## src/rtl/fetch_queue.sv

```systemverilog
// Instruction fetch queue between fetch and decode.
// Two-wide circular buffer: up to two instructions enqueued and two presented per
// cycle, in program order. A flush (redirect) empties the queue and has priority
// over enqueue and dequeue in the same cycle.
module fetch_queue #(
    parameter int unsigned ADDR_WIDTH = 32,
    parameter int unsigned DATA_WIDTH = 32,
    parameter int unsigned DEPTH      = 8
) (
    input  logic                       clk,
    input  logic                       rst,
    input  logic                       flush,
    input  logic [1:0]                 in_valid,
    input  logic [ADDR_WIDTH-1:0]      in_addr_0,
    input  logic [ADDR_WIDTH-1:0]      in_addr_1,
    input  logic [DATA_WIDTH-1:0]      in_instr_0,
    input  logic [DATA_WIDTH-1:0]      in_instr_1,
    output logic                       in_ready,
    output logic [1:0]                 out_valid,
    output logic [ADDR_WIDTH-1:0]      out_addr_0,
    output logic [ADDR_WIDTH-1:0]      out_addr_1,
    output logic [DATA_WIDTH-1:0]      out_instr_0,
    output logic [DATA_WIDTH-1:0]      out_instr_1,
    input  logic [1:0]                 out_accept,
    output logic [$clog2(DEPTH):0]     count
);

    localparam int unsigned IDX_W = $clog2(DEPTH);
    localparam int unsigned PTR_W = IDX_W + 1;
    localparam logic [PTR_W:0] DEPTH_W = (PTR_W + 1)'(DEPTH);

    logic [ADDR_WIDTH-1:0] r_addr  [DEPTH];
    logic [DATA_WIDTH-1:0] r_instr [DEPTH];
    logic [PTR_W-1:0]      r_head;
    logic [PTR_W-1:0]      r_tail;

    logic [PTR_W-1:0]      w_count;
    logic [IDX_W-1:0]      w_rd_idx_0;
    logic [IDX_W-1:0]      w_rd_idx_1;
    logic [IDX_W-1:0]      w_wr_idx_0;
    logic [IDX_W-1:0]      w_wr_idx_1;
    logic [1:0]            w_take;
    logic [PTR_W-1:0]      w_deq_n;
    logic [PTR_W-1:0]      w_enq_n;
    logic                  w_enq_ok;
    logic                  w_wr0;
    logic                  w_wr1;
    logic [ADDR_WIDTH-1:0] w_wr0_addr;
    logic [DATA_WIDTH-1:0] w_wr0_instr;

    assign w_count    = r_tail - r_head;
    assign count      = w_count;
    // Readiness looks only at registered occupancy; a same-cycle dequeue is not credited.
    assign in_ready   = ({1'b0, w_count} + (PTR_W + 1)'(2)) <= DEPTH_W;
    assign out_valid  = {w_count > PTR_W'(1), w_count != '0};

    assign w_rd_idx_0 = r_head[IDX_W-1:0];
    assign w_rd_idx_1 = r_head[IDX_W-1:0] + IDX_W'(1);
    assign w_wr_idx_0 = r_tail[IDX_W-1:0];
    assign w_wr_idx_1 = r_tail[IDX_W-1:0] + IDX_W'(1);

    // Combinational read of the two oldest entries; invalid slots read as zero.
    always_comb begin
        out_addr_0  = '0;
        out_instr_0 = '0;
        out_addr_1  = '0;
        out_instr_1 = '0;
        if (out_valid[0]) begin
            out_addr_0  = r_addr[w_rd_idx_0];
            out_instr_0 = r_instr[w_rd_idx_0];
        end
        if (out_valid[1]) begin
            out_addr_1  = r_addr[w_rd_idx_1];
            out_instr_1 = r_instr[w_rd_idx_1];
        end
    end

    // Dequeue count: accept bits masked by valid; a lone slot1 accept (10) is dropped.
    always_comb begin
        w_take  = out_accept & out_valid;
        w_deq_n = '0;
        if (w_take[0]) begin
            w_deq_n = w_take[1] ? PTR_W'(2) : PTR_W'(1);
        end
    end

    // Enqueue decode: a lone slot1 is compacted into the tail slot.
    always_comb begin
        w_enq_ok    = in_ready && !flush;
        w_wr0       = w_enq_ok && (in_valid != 2'b00);
        w_wr1       = w_enq_ok && (in_valid == 2'b11);
        w_wr0_addr  = in_valid[0] ? in_addr_0 : in_addr_1;
        w_wr0_instr = in_valid[0] ? in_instr_0 : in_instr_1;
        w_enq_n     = '0;
        if (w_wr1) begin
            w_enq_n = PTR_W'(2);
        end else if (w_wr0) begin
            w_enq_n = PTR_W'(1);
        end
    end

    // Storage array write; contents need no reset.
    always_ff @(posedge clk) begin
        if (w_wr0) begin
            r_addr[w_wr_idx_0]  <= w_wr0_addr;
            r_instr[w_wr_idx_0] <= w_wr0_instr;
        end
        if (w_wr1) begin
            r_addr[w_wr_idx_1]  <= in_addr_1;
            r_instr[w_wr_idx_1] <= in_instr_1;
        end
    end

    // Head/tail pointer update; flush overrides both enqueue and dequeue.
    always_ff @(posedge clk or negedge rst) begin
        if (!rst) begin
            r_head <= '0;
            r_tail <= '0;
        end else if (flush) begin
            r_head <= '0;
            r_tail <= '0;
        end else begin
            r_head <= r_head + w_deq_n;
            r_tail <= r_tail + w_enq_n;
        end
    end

    // Occupancy must stay within 0..DEPTH.
    assert property (@(posedge clk) disable iff (!rst) w_count <= PTR_W'(DEPTH));

endmodule

```

## config.mk

```make
export PLATFORM = asap7
export DESIGN_NAME = fetch_queue
export DESIGN_NICKNAME = d
export VERILOG_FILES = /design/src/rtl/fetch_queue.sv
export SDC_FILE = /design/constraint.sdc
export NUM_CORES = 1
export LEC_CHECK = 0
export BUFFER_PORTS_ARGS = -buffer_cell BUFx2_ASAP7_75t_R
export CORE_AREA = 1.5 1.5 27.3 37.8
export CORNER = WC
export CTS_CLUSTER_DIAMETER = 20
export DETAILED_ROUTE_END_ITERATION = 8
export DIE_AREA = 0 0 28.8 39.3
export GPL_TIMING_DRIVEN = 0
export HOLD_SLACK_MARGIN = 2.0
export PLACE_DENSITY_LB_ADDON = 0.3
export SYNTH_ARGS = -nofsm -noshare
export SYNTH_HDL_FRONTEND = slang
export SYNTH_SLANG_ARGS = --single-unit
```

## constraint.sdc

```tcl
# times in ps, capacitances in fF
create_clock -name clk -period 860 [get_ports clk]
set_input_delay 258 -clock clk [delete_from_list [all_inputs] [get_ports clk]]
set_output_delay 258 -clock clk [all_outputs]
set_load 2 [all_outputs]
```

# [Word level (Yosys, flattened, before mapping)]
# Memory sizes are Yosys's and may differ from the RTL's.
# Index checks and enable logic that the tools add are counted.
[word_totals] reg_bits=8 latch_bits=0 ramBits=512 romBits=0 in_bits=135 output_inout_bits=135 elab_cells=36 memories=2
[memory_table] memory="r_addr" words=8 width=32 read_ports=2 rd_ports_with_merged_regs=0 wr=2 line="32" text="logic [ADDR_WIDTH-1:0] r_addr [DEPTH];"
[memory_table] memory="r_instr" words=8 width=32 read_ports=2 rd_ports_with_merged_regs=0 wr=2 line="33" text="logic [DATA_WIDTH-1:0] r_instr [DEPTH];"
[classes] addsub=6 mul=0 div_mod_pow=0 magnitude_cmp=2 n_eq_ne=1 shift=0 n_mux=16 bitwise_logic=1 n_reduce_logical=6
[ops] op="two-way mux 32 bit" n=6
[ops] op="adder 4 bit" n=2
[ops] op="two-way mux 4 bit" n=2
[ops] op="adder 3 x 1 -> 3 bit, second input constant" n=2
[ops] op="two-way mux 2 bit" n=3
[ops] op="adder 4 x 2 -> 5 bit, second input constant" n=1
[ops] op="less-or-equal comparator 5 x 4 -> 1 bit, second input constant" n=1
[ops] op="two-way mux 1 bit" n=5
[ops] op="> comparator 4 x 1 -> 1 bit, second input constant" n=1
[ops] op="nonzero test 4 bit" n=1
[ops] op="subtractor 4 bit" n=1
[ops] op="logical AND 1 bit" n=3
[ops] op="bitwise AND 2 bit" n=1
[ops] op="== test 2 bit, second input constant" n=1
[ops] op="nonzero test 2 bit" n=1
[ops] op="logical NOT 1 bit" n=1

# [Logic depth before layout (Yosys ltp)]
# Gate-level depths: netlist (run 1).
[logic_depth] word_depth=9 depth_mapped=14 ltp_nobuf=8

# [Worst setup path after synthesis (run 1)]
# Ideal clock, no wire load.
[synth_timing] path_type="reg-to-output" startpoint="register r_head[0]" endpoint="output out_addr_1[10]" arrival_ps=733.3 required_time_ps=602.0 path_slack_ps=-131.3 stages_incl_launch_ff=13 cell_sequence="DFFASRHQNx1 > INVx1 > BUFx2 > BUFx2 > BUFx2 > AND2x2 > FAx1 > BUFx2 > OR3x1 > BUFx3 > BUFx3 > OA211x2 > BUFx2"
[synth_via] elab_chain_len=3 elab_cells_between_ends=5 cone_classes="add/sub: 2; order compare: 1; mux: 1; memory: 1"
[synth_rtl] item="start, declared" line="34" text="logic [PTR_W-1:0] r_head;"
[synth_rtl] item="start signal, assigned" line="123" text="r_head <= r_head + w_deq_n;"
[synth_rtl] item="subtractor 4 bit" line="51" text="assign w_count = r_tail - r_head;"
[synth_rtl] item="named net count[1]" line="25" text="output logic [$clog2(DEPTH):0] count"
[synth_rtl] item="> comparator 4 x 1 -> 1 bit" line="55" text="assign out_valid = {w_count > PTR_W'(1), w_count != '0};"
[synth_rtl] item="two-way mux 32 bit" line="72" text="if (out_valid[1]) begin"
[synth_rtl] item="end, declared" line="21" text="output logic [ADDR_WIDTH-1:0] out_addr_1,"
# The timed path passes the listed nets, and every way through them passes these cells.

# [Worst setup path after layout (run 1)]
[layout_timing] startpoint="register r_head[2]" endpoint="output out_instr_0[28]"
[layout_via] elab_chain_len=3 elab_cells_between_ends=4 cone_classes="add/sub: 1; mux: 1; reduce/logical: 1; memory: 1"
[layout_rtl] item="subtractor 4 bit" line="51"
[layout_rtl] item="nonzero test 4 bit" line="55"
[layout_rtl] item="two-way mux 32 bit (*)" line="68" text="if (out_valid[0]) begin"
[layout_rtl] item="end, declared" line="22" text="output logic [DATA_WIDTH-1:0] out_instr_0,"
# Every way passes the cells marked *; elsewhere a longest branch is shown, timed or not.

==> flow_summary_export.csv, run 1 <==
group,metric,value,unit
synth,ys_top_cells_by_area,"DFFHQNx1, OA211x2, BUFx2",
routing,finalWirelength,22600,um
power,power.density,8100,mW/mm^2
cts,htree_levels,1,
cts,cts-buffers-inserted,28,
cts,insertion_delay,156,ps
global_routing,grt_pass1_vias,42400,
global_routing,grt_use_total,0.225,
timing,clock_skew,16.4,ps
timing,postLayoutSetupSlackWorst,-174,ps
synth,ys.flop_type,"DFFHQNx1",
timing,hold_ws,99.9,ps
synth,ys_types,43,
finish,drive_above_1_share,0.399,
power,leakage,7500,nW
die,die_width,28.8,um
critical_path,end_kind,"primary output",
global_routing,grt_pass1_wl,29500,um
timing,slew_headroom,0.134,
place,detailed_place_hpwl,15800,um
cts,cts.sinks,520,
timing,finalSetupViolations,141,
die,num_io_pins,270,
global_routing,grt_max_degree,26,
run,maxCapViolCount,0,
place,numPortBuffers,266,
power,total_power,0.00456,W
routing,drc_errors,0,
critical_path,path_max_fanout,10,
cts,root_buffer,"BUFx8",
timing,final_hold_viol_count,0,
cts,cts_tree,"done",
cts,cts-hold-fix-buffers,0,
die,dieArea,0.00113,mm^2
critical_path,worstPathRequired,602,ps
outcome,outcome,"complete, but fails checks",
routing,first_iter_violations,1995,
synth,netlist_instances,4318,
timing,fmax,0.967,GHz
timing,min_period_over_period,1.20,
routing,via_per_inst,10.3,
hold_path,hold_path.class,"reg -> reg",
timing,finalCriticalPeriod,1034,ps
die,core-area,932,um^2
synth,ys_warn_count,1,
finish,syn_to_final_growth,11.0,%
cts,cts_buffer_depth,3,
synth,synth.most_common_cell,"INVx1",
outcome,violations,"negative setup slack",
routing,first_pass_iters,5,
synth,synth_top_area_frac,0.295,
die,die_h,39.3,um
synth,syn_avg_cell_area,0.117,um^2
power,ir_worst_vdd,0.00399,V
synth,synthesis.area,507,um^2
timing,slew_viol_final,0,
timing,rsz0062_at_grt,"yes",
routing,vias,51600,
synth,synth_common_cells,"INVx1, BUFx2, DFFHQNx1",
global_routing,overflow,0,
critical_path,critPathKind,"reg -> out",
synth,ys_seq_area_frac,0.301,
finish,final_core_util,0.604,
synth,yosys_register_bits,520,
routing,wl_per_cell,4.52,um
finish,n_antenna_cell,0,
cts,clk_pin_slew,30,ps
routing,ant_nets,0,
die,initial_utilization,0.544,
finish,final_area,563,um^2
synth,yosys.area.top_type,"DFFHQNx1",
place,globalplace.congestion,0.723,
place,placed_cell_area,538,um^2
critical_path,startpoint_type,"flip-flop",
finish,nNetsFinal,4774,
timing,worst_pin_slew,277,ps
critical_path,worstPathArrival,776,ps
synth,async_reset_ff_frac,0.0154,
die,rows,134,
==> routing by layer <==
| metal | track usage | up-vias | wire (um) |
|---|---|---|---|
| M3 | 0.436 | 7472 | 10000 |
| M7 | 0.00685 | - | 77 |
| M6 | 0.00316 | 27 | 95 |
| M1 | - | 16300 | - |
| M5 | 0.138 | 122 | 2320 |
| M4 | 0.116 | 1605 | 4770 |
| M2 | 0.413 | 26000 | 5290 |
==> cells by family after synthesis <==
family,count (synthesis),synth area share
AO/OA/AOI/OAI,1666,0.393
XOR/XNOR,10,0.00316
adder cells (fa/ha/maj),1,0.000403
buffers and inverters,1171,0.137
flip-flops,520,0.301
other,1,0.0000863
AND/OR/NAND/NOR,949,0.166
==> where the power goes <==
part	switching (W)	leakage (nW)	internal, W	total, W
Combinational	0.00149	5780	0.00145	0.00295
Clock	0.000220	273	0.000237	0.000457
Sequential	0.000177	1450	0.000977	0.00116
Total	0.00188	7500	0.00267	0.00456
==> state kept, by name (all words and copies together), names as in the netlist <==
register,flops
r_head,4
r_tail,4
r_addr,256
r_instr,256
==> repair_timing <==
action | in CTS | in global routing
setup buffers | 25 | 11
resized for setup | 269 | 99
pin swaps | 33 | 37
cloned | 5 | 4
endpoints found under the setup margin | 648 | 181
==> per-stage QoR <==
stage | setup TNS (ps) | instances | setup slack [ps]
floorplan | -713 | 4325 | -37.1
CTS | -18639 | 4982 | -158
finish | -20397 | 4995 | -174
global route | -21546 | 4995 | -176
global placement | -75804 | 4927 | -251
detailed placement | -78248 | 4927 | -253
==> area by class of cell <==
| class | instances | area, um^2 |
|---|---|---|
| Sequential cell | 520 | 152 |
| Multi-Input combinational cell | 2626 | 286 |
| Timing Repair Buffer | 309 | 29.7 |
| Fill cell | 5255 | 369 |
| Inverter | 614 | 26.9 |
| Tap cell | 336 | 9.80 |
| Clock buffer | 42 | 12.0 |
| Tie cell | 8 | 0.350 |
| Clock inverter | 9 | 0.860 |
| Buffer | 531 | 44.6 |
==> layout by cell type, fill, tap and decap left out, types with 41 or more instances in the layout <==
cell type	n
OA21x2	68
AO32x1	85
AO33x2	192
AND3x1	208
AO22x1	118
AND2x2	97
NAND2x1	336
OA211x2	453
AO21x1	367
DFFHQNx1	512
AO221x1	136
INVx1	610
BUFx3	130
OR2x2	41
OR3x1	201
AO21x2	60
BUFx6f	92
OAI22x1	168
BUFx2	591
==> critical path: stages, from the launching register on <==
cell         delay (ps)
DFFASRHQNx1         117
BUFx3                61
BUFx2                57
BUFx2                81
BUFx2                93
NAND2x1              23
OA211x2              57
OR3x1                50
AND3x4               48
BUFx6f               27
==> final timing paths <==
kind                       slack, ps               to     startpoint  cells past startpoint
min in group asynchronous        101        r_head[0]            rst                      1
setup / recovery                -174  out_instr_0[28]      r_head[2]                      9
setup reg to reg                  -6    r_addr[2][23]      r_head[0]                     16
hold reg to reg                  100    r_addr[2][10]  r_addr[2][10]                      2
hold / removal                   100    r_addr[2][10]  r_addr[2][10]                      2
max in group asynchronous        726        r_tail[2]            rst                      1
Power figures use the tool's default switching activity.
==> run 2: changes to the inputs <==
- CORE_AREA: 1.5 1.5 27.3 37.8 -> 1 1 28.9 34.6
- DIE_AREA: 0 0 28.8 39.3 -> 0 0 29.9 35.6
==> flow_summary_export.csv, run 2 (same netlist as run 1, synthesis figures left out) <==
group,metric,value,unit
outcome,outcome,"complete, but fails checks",
outcome,violations,"negative setup slack",
routing,ant_nets,0,
finish,nNetsFinal,4779,
timing,min_period_over_period,1.23,
critical_path,reg2reg_depth,16,
routing,first_pass_iters,6,
power,power.density,8190,mW/mm^2
cts,cts_buffer_depth,3,
die,die_h,35.6,um
critical_path,worstPathRequired,602,ps
routing,wl_per_cell,4.55,um
routing,finalWirelength,22600,um
critical_path,worstPathArrival,797,ps
die,rows,124,
critical_path,end_kind,"primary output",
timing,final_hold_viol_count,0,
power,total_power,0.00463,W
routing,vias,51600,
timing,clock_skew,17.6,ps
place,numPortBuffers,266,
timing,slew_headroom,0.278,
die,core-area,933,um^2
critical_path,r2r_setup_slack,-6,ps
critical_path,path_max_fanout,8,
routing,first_iter_violations,2252,
routing,drc_errors,0,
global_routing,grt_use_total,0.241,
timing,worst_pin_slew,231,ps
place,post-place-ws,-168,ps
timing,rsz0062_at_grt,"yes",
power,ir_worst_vdd,0.00503,V
power,power.switching,0.00190,W
power,leakage,7570,nW
global_routing,grt_max_degree,25,
hold_path,hold_path.class,"in -> async",
place,placed_cell_area,537,um^2
cts,clk_pin_slew,35,ps
die,die_width,29.9,um
place,dp.cells,4902,
critical_path,startpoint_type,"flip-flop",
cts,htree_levels,1,
finish,instances_no_fill,4977,
finish,drive_above_1_share,0.400,
timing,finalSetupViolations,150,
timing,fmax,0.948,GHz
timing,hold_ws,90.9,ps
power,power_frac_seq,0.250,
timing,postLayoutSetupSlackWorst,-195,ps
finish,final_cell_mix,"INVx1, BUFx2, DFFHQNx1, OA211x2, AO21x1",
die,num_io_pins,270,
timing,finalCriticalPeriod,1055,ps
power,pwr-share-comb,0.650,
power,sw_frac_of_total,0.411,
cts,cts.sinks,520,
cts,insertion_delay,162,ps
place,globalplace.congestion,0.693,
routing,via_per_inst,10.4,
cts,cts-buffers-inserted,30,
global_routing,grt_pass1_wl,29700,um
run,maxCapViolCount,0,
die,dieArea,0.00106,mm^2
cts,cts_tree,"done",
timing,slew_viol_final,0,
finish,final_area,565,um^2
finish,syn_to_final_growth,11.5,%
die,initial_utilization,0.543,
finish,n_antenna_cell,0,
finish,largest_registers,"r_addr x256, r_instr x256",
finish,final_common_cell,"INVx1",
global_routing,grt_pass1_vias,43000,
global_routing,overflow,0,
cts,root_buffer,"BUFx8",
critical_path,critPathKind,"reg -> out",
critical_path,reg2reg_to,"r_instr[3][29]",
power,p_int,0.00272,W
power,clkPwrFrac,0.100,
place,detailed_place_hpwl,15500,um
critical_path,rr_startpoint,"r_head[0]",
run 2: how the worst max path moves through the flow:
stage,startpoint,to,depth (start not counted)
floorplan,r_head[0],out_addr_1[10],12
global route,r_head[0],out_addr_1[21],12
CTS,r_head[0],out_instr_0[28],14
global placement,r_head[1],out_addr_1[21],12
finish,r_head[0],out_instr_0[28],14
detailed placement,r_head[1],out_instr_0[2],12
run 2: final cells by class:
cell class	instances	area, um^2
fillers	5137	367
multi-input cells	2626	287
flip-flops and latches	520	152
plain buffers	529	44.9
repair buffers	314	31.5
inverters	614	27.0
clock buffers	46	12.2
well taps	311	9.07
clock inverters	9	1.55
tie cells	8	0.350
run 2: power by group through the flow:
stage | sequential, W | clock, W | combinational (W)
floorplan | 0.00114 | 0 | 0.00182
global placement | 0.00117 | 0 | 0.00249
detailed placement | 0.00117 | 0 | 0.00250
CTS | 0.00115 | 0.000454 | 0.00286
global route | 0.00116 | 0.000470 | 0.00303
finish | 0.00116 | 0.000465 | 0.00301
run 2: critical path: stages (launching register included):
cell and delay, ps:
DFFASRHQNx1 95, INVx2 26, BUFx12f 31, BUFx12f 25, BUFx12f 25, AND2x4 28
FAx1 36, XNOR2x2 68, OR3x1 53, OR3x2 65, BUFx6f 38, BUFx12f 35
BUFx12f 35, AND3x4 39, BUFx6f 27
run 2: metal layers:
metal	up-vias	routed length [um]	global-route usage
M7	-	232	0.0214
M6	70	215	0.0110
M5	193	2110	0.134
M4	1632	4890	0.131
M3	7513	9790	0.454
M2	25900	5400	0.456
M1	16400	-	-
run 2: timing repair:
item | in CTS | in global routing
gates resized for setup | 322 | 110
hold buffers | 0 | 0
gates cloned | 8 | 3
setup buffers | 39 | 14
pin swaps | 45 | 48
endpoints found under the setup margin | 563 | 377
run 2: through the flow:
stage               TNS (ps)   util
global placement      -34821  0.575
finish                -23279  0.606
CTS                   -21858  0.603
global route          -25222  0.606
detailed placement    -34664  0.575
floorplan               -713      -
==> run 3: changes to the inputs <==
- ABC_AREA: default -> 1
- BUFFER_PORTS_ARGS: -buffer_cell BUFx2_ASAP7_75t_R -> default
- CORE_AREA: 1 1 28.9 34.6 -> 1 1 30.5 36.5
- DIE_AREA: 0 0 29.9 35.6 -> 0 0 31.5 37.5
- DONT_BUFFER_PORTS: default -> 1
==> flow_summary_export.csv, run 3 <==
group,metric,value,unit
finish,final_common_cell,"NAND2x1",
routing,first_iter_violations,1273,
outcome,violations,"negative setup slack",
cts,cts_buffer_depth,3,
cts,insertion_delay,157,ps
timing,rsz0062_at_grt,"yes",
power,total_power,0.00436,W
power,leakage,7660,nW
global_routing,overflow,0,
die,initial_utilization,0.545,
place,detailed_place_hpwl,15600,um
cts,cts_tree,"done",
timing,worst_pin_slew,286,ps
routing,drc_errors,0,
critical_path,reg2reg_depth,14,
synth,yosys.area.top_type,"DFFHQNx1",
routing,ant_nets,0,
routing,m4WireLength,4110,um
timing,finalSetupViolations,133,
routing,top_layer_used,"M7",
critical_path,cp_num_buf_inv,5,
synth,ys_seq_area_frac,0.269,
global_routing,grt_pass1_vias,41300,
place,numPortBuffers,0,
critical_path,slowest_stage,"FAx1",
synth,synthesis.area,567,um^2
synth,yosys_register_bits,520,
critical_path,startpoint_type,"flip-flop",
finish,final_cell_mix,"NAND2x1, INVx1, DFFHQNx1, OA21x2, AOI22x1",
routing,wl_m3,9970,um
finish,n_antenna_cell,0,
synth,ys.flop_type,"DFFHQNx1",
critical_path,crit_path_cell_trace,"INVx3 > BUFx12f > FAx1 > NOR2x1 > BUFx6f > INVx8 > BUFx6f > OA221x2",
die,die_h,37.5,um
finish,drive_above_1_share,0.271,
critical_path,critPathKind,"reg -> out",
synth,synth.most_common_cell,"NAND2x1",
cts,root_buffer,"BUFx8",
timing,clock_skew,14.2,ps
critical_path,path_common_cell,"BUFx6f",
timing,final_hold_viol_count,0,
finish,fill_cells,5653,
critical_path,r2r_setup_slack,-0.8,ps
global_routing,grt_use_total,0.216,
routing,wl_per_cell,4.25,um
finish,nNetsFinal,5056,
synth,netlist_instances,4807,
outcome,outcome,"complete, but fails checks",
global_routing,grt_max_degree,24,
cts,cts.sinks,520,
run,maxCapViolCount,0,
routing,vias,49900,
timing,slew_viol_final,0,
synth,ys_warn_count,1,
timing,postLayoutSetupSlackWorst,-151,ps
timing,finalCriticalPeriod,1011,ps
die,core-area,0.00104,mm^2
place,globalplace.congestion,0.693,
routing,via_per_inst,9.46,
cts,cts-buffers-inserted,30,
synth,async_reset_ff_frac,0.0154,
synth,ys_top_cells_by_area,"DFFHQNx1, NAND2x1, AOI22x1",
finish,largest_registers,"r_addr x256, r_instr x256",
die,num_io_pins,270,
global_routing,grt_pass1_wl,29400,um
routing,finalWirelength,22400,um
critical_path,rr_startpoint,"r_head[1]",
critical_path,path_delay_family,"adder cells",
finish,syn_to_final_growth,7.62,%
routing,first_pass_iters,5,
die,die_width,31.5,um
routing,wl_m2,6040,um
timing,slew_headroom,0.105,
critical_path,slowest_delay,188,ps
critical_path,end_kind,"primary output",
critical_path,reg2reg_to,"r_addr[2][8]",
critical_path,path_max_fanout,6,
synth,synth_common_cells,"NAND2x1, INVx1, DFFHQNx1",
synth,synth_top_area_frac,0.263,
timing,fmax,0.990,GHz
critical_path,worstPathArrival,753,ps
power,power.density,7150,mW/mm^2
die,dieArea,0.00118,mm^2
finish,final_core_util,0.586,
timing,min_period_over_period,1.18,
synth,ys_types,38,
die,rows,131,
cts,htree_levels,1,
hold_path,hold_path.class,"in -> async",
cts,cts-hold-fix-buffers,0,
cts,clk_pin_slew,27,ps
timing,fin_setup_tns,-13651,ps
power,ir_worst_vdd,0.00553,V
synth,syn_avg_cell_area,0.118,um^2
critical_path,worstPathRequired,602,ps
-- run 3: cell count changes after synthesis, sizes merged, moves of 192 or more --
cell | previous run | this run
AND3 | 227 | 10
AO33 | 192 | 0
AOI21 | 2 | 227
AOI22 | 3 | 346
NAND2 | 340 | 813
NAND3 | 1 | 194
OA21 | 68 | 492
OA211 | 453 | 146
OAI21 | 3 | 329
-- run 3: worst max path at each step --
stage,from,cells past startpoint,to
after floorplan,r_head[1],8,out_instr_1[0]
after global placement,r_head[1],13,r_addr[3][29]
after detailed placement,r_head[1],13,r_addr[3][29]
after CTS,r_head[1],8,out_addr_1[2]
after global routing,r_head[1],8,out_addr_1[1]
final,r_head[1],8,out_addr_1[24]
-- run 3: worst register-to-register path, stage delays in order, from the launching register on --
cell and delay (ps):
DFFASRHQNx1 105, INVx3 35, BUFx12f 35, FAx1 205, INVx1 52, NOR2x1 28
AND2x4 35, BUFx2 31, OR4x1 59, BUFx3 48, NOR2x2 36, BUFx6f 48
BUFx6f 60, AOI22x1 30, NAND2x1 24
-- run 3: stage by stage --
stage | setup WS, ps | hold slack (ps) | area [um^2] | cells
floorplan | 3.90 | 88.2 | 568 | 4814
CTS | -139 | 62.5 | 601 | 5230
detailed placement | -188 | 91.4 | 577 | 5142
global placement | -188 | 91.0 | 577 | 5142
global route | -154 | 59.1 | 610 | 5272
finish | -151 | 63.7 | 610 | 5272
-- run 3: repair_timing --
item                                    in CTS  in global routing
gates resized for setup                    235                173
setup buffers                               29                 37
endpoints found under the setup margin     648                601
pin swaps                                   11                 18
gates cloned                                 4                  7
-- run 3: layer usage --
metal | global-route usage | vias up
M6 | 0.00432 | 59
M4 | 0.107 | 1157
M1 | - | 16400
M7 | 0.0193 | -
M2 | 0.417 | 26400
M3 | 0.414 | 5717
M5 | 0.115 | 91
-- run 3: kinds of logic (layout without fill, tap and decap cells) --
| family | Yosys count | after routing | synth area share |
|---|---|---|---|
| AND/OR/NAND/NOR | 1185 | 1189 | 0.209 |
| flip-flops | 520 | 520 | 0.269 |
| other | 1 | 8 | 0.0000772 |
| buffers and inverters | 1160 | 1286 | 0.122 |
| AO/OA/AOI/OAI | 1932 | 1932 | 0.398 |
| XOR/XNOR | 8 | 8 | 0.00226 |
| adder cells (fa/ha/maj) | 1 | 1 | 0.000360 |
-- run 3: area by class of cell --
type	instances	area [um^2]	share of cell area
multi-input combinational	3130	348	0.570
sequential	520	152	0.250
buffer	489	49.4	0.0809
inverter	668	29.7	0.0487
clock buffer	48	12.8	0.0210
tap	328	9.56	0.0157
timing repair buffer	73	7.10	0.0116
clock inverter	8	0.889	0.00146
tie	8	0.350	0.000573
-- run 3: report_power, final --
group / switching (W) / leakage, nW / internal [W]
Combinational: 0.00164 / 5920 / 0.00116
Sequential: 0.000105 / 1450 / 0.000985
Clock: 0.000223 / 286 / 0.000251
Total: 0.00197 / 7660 / 0.00239
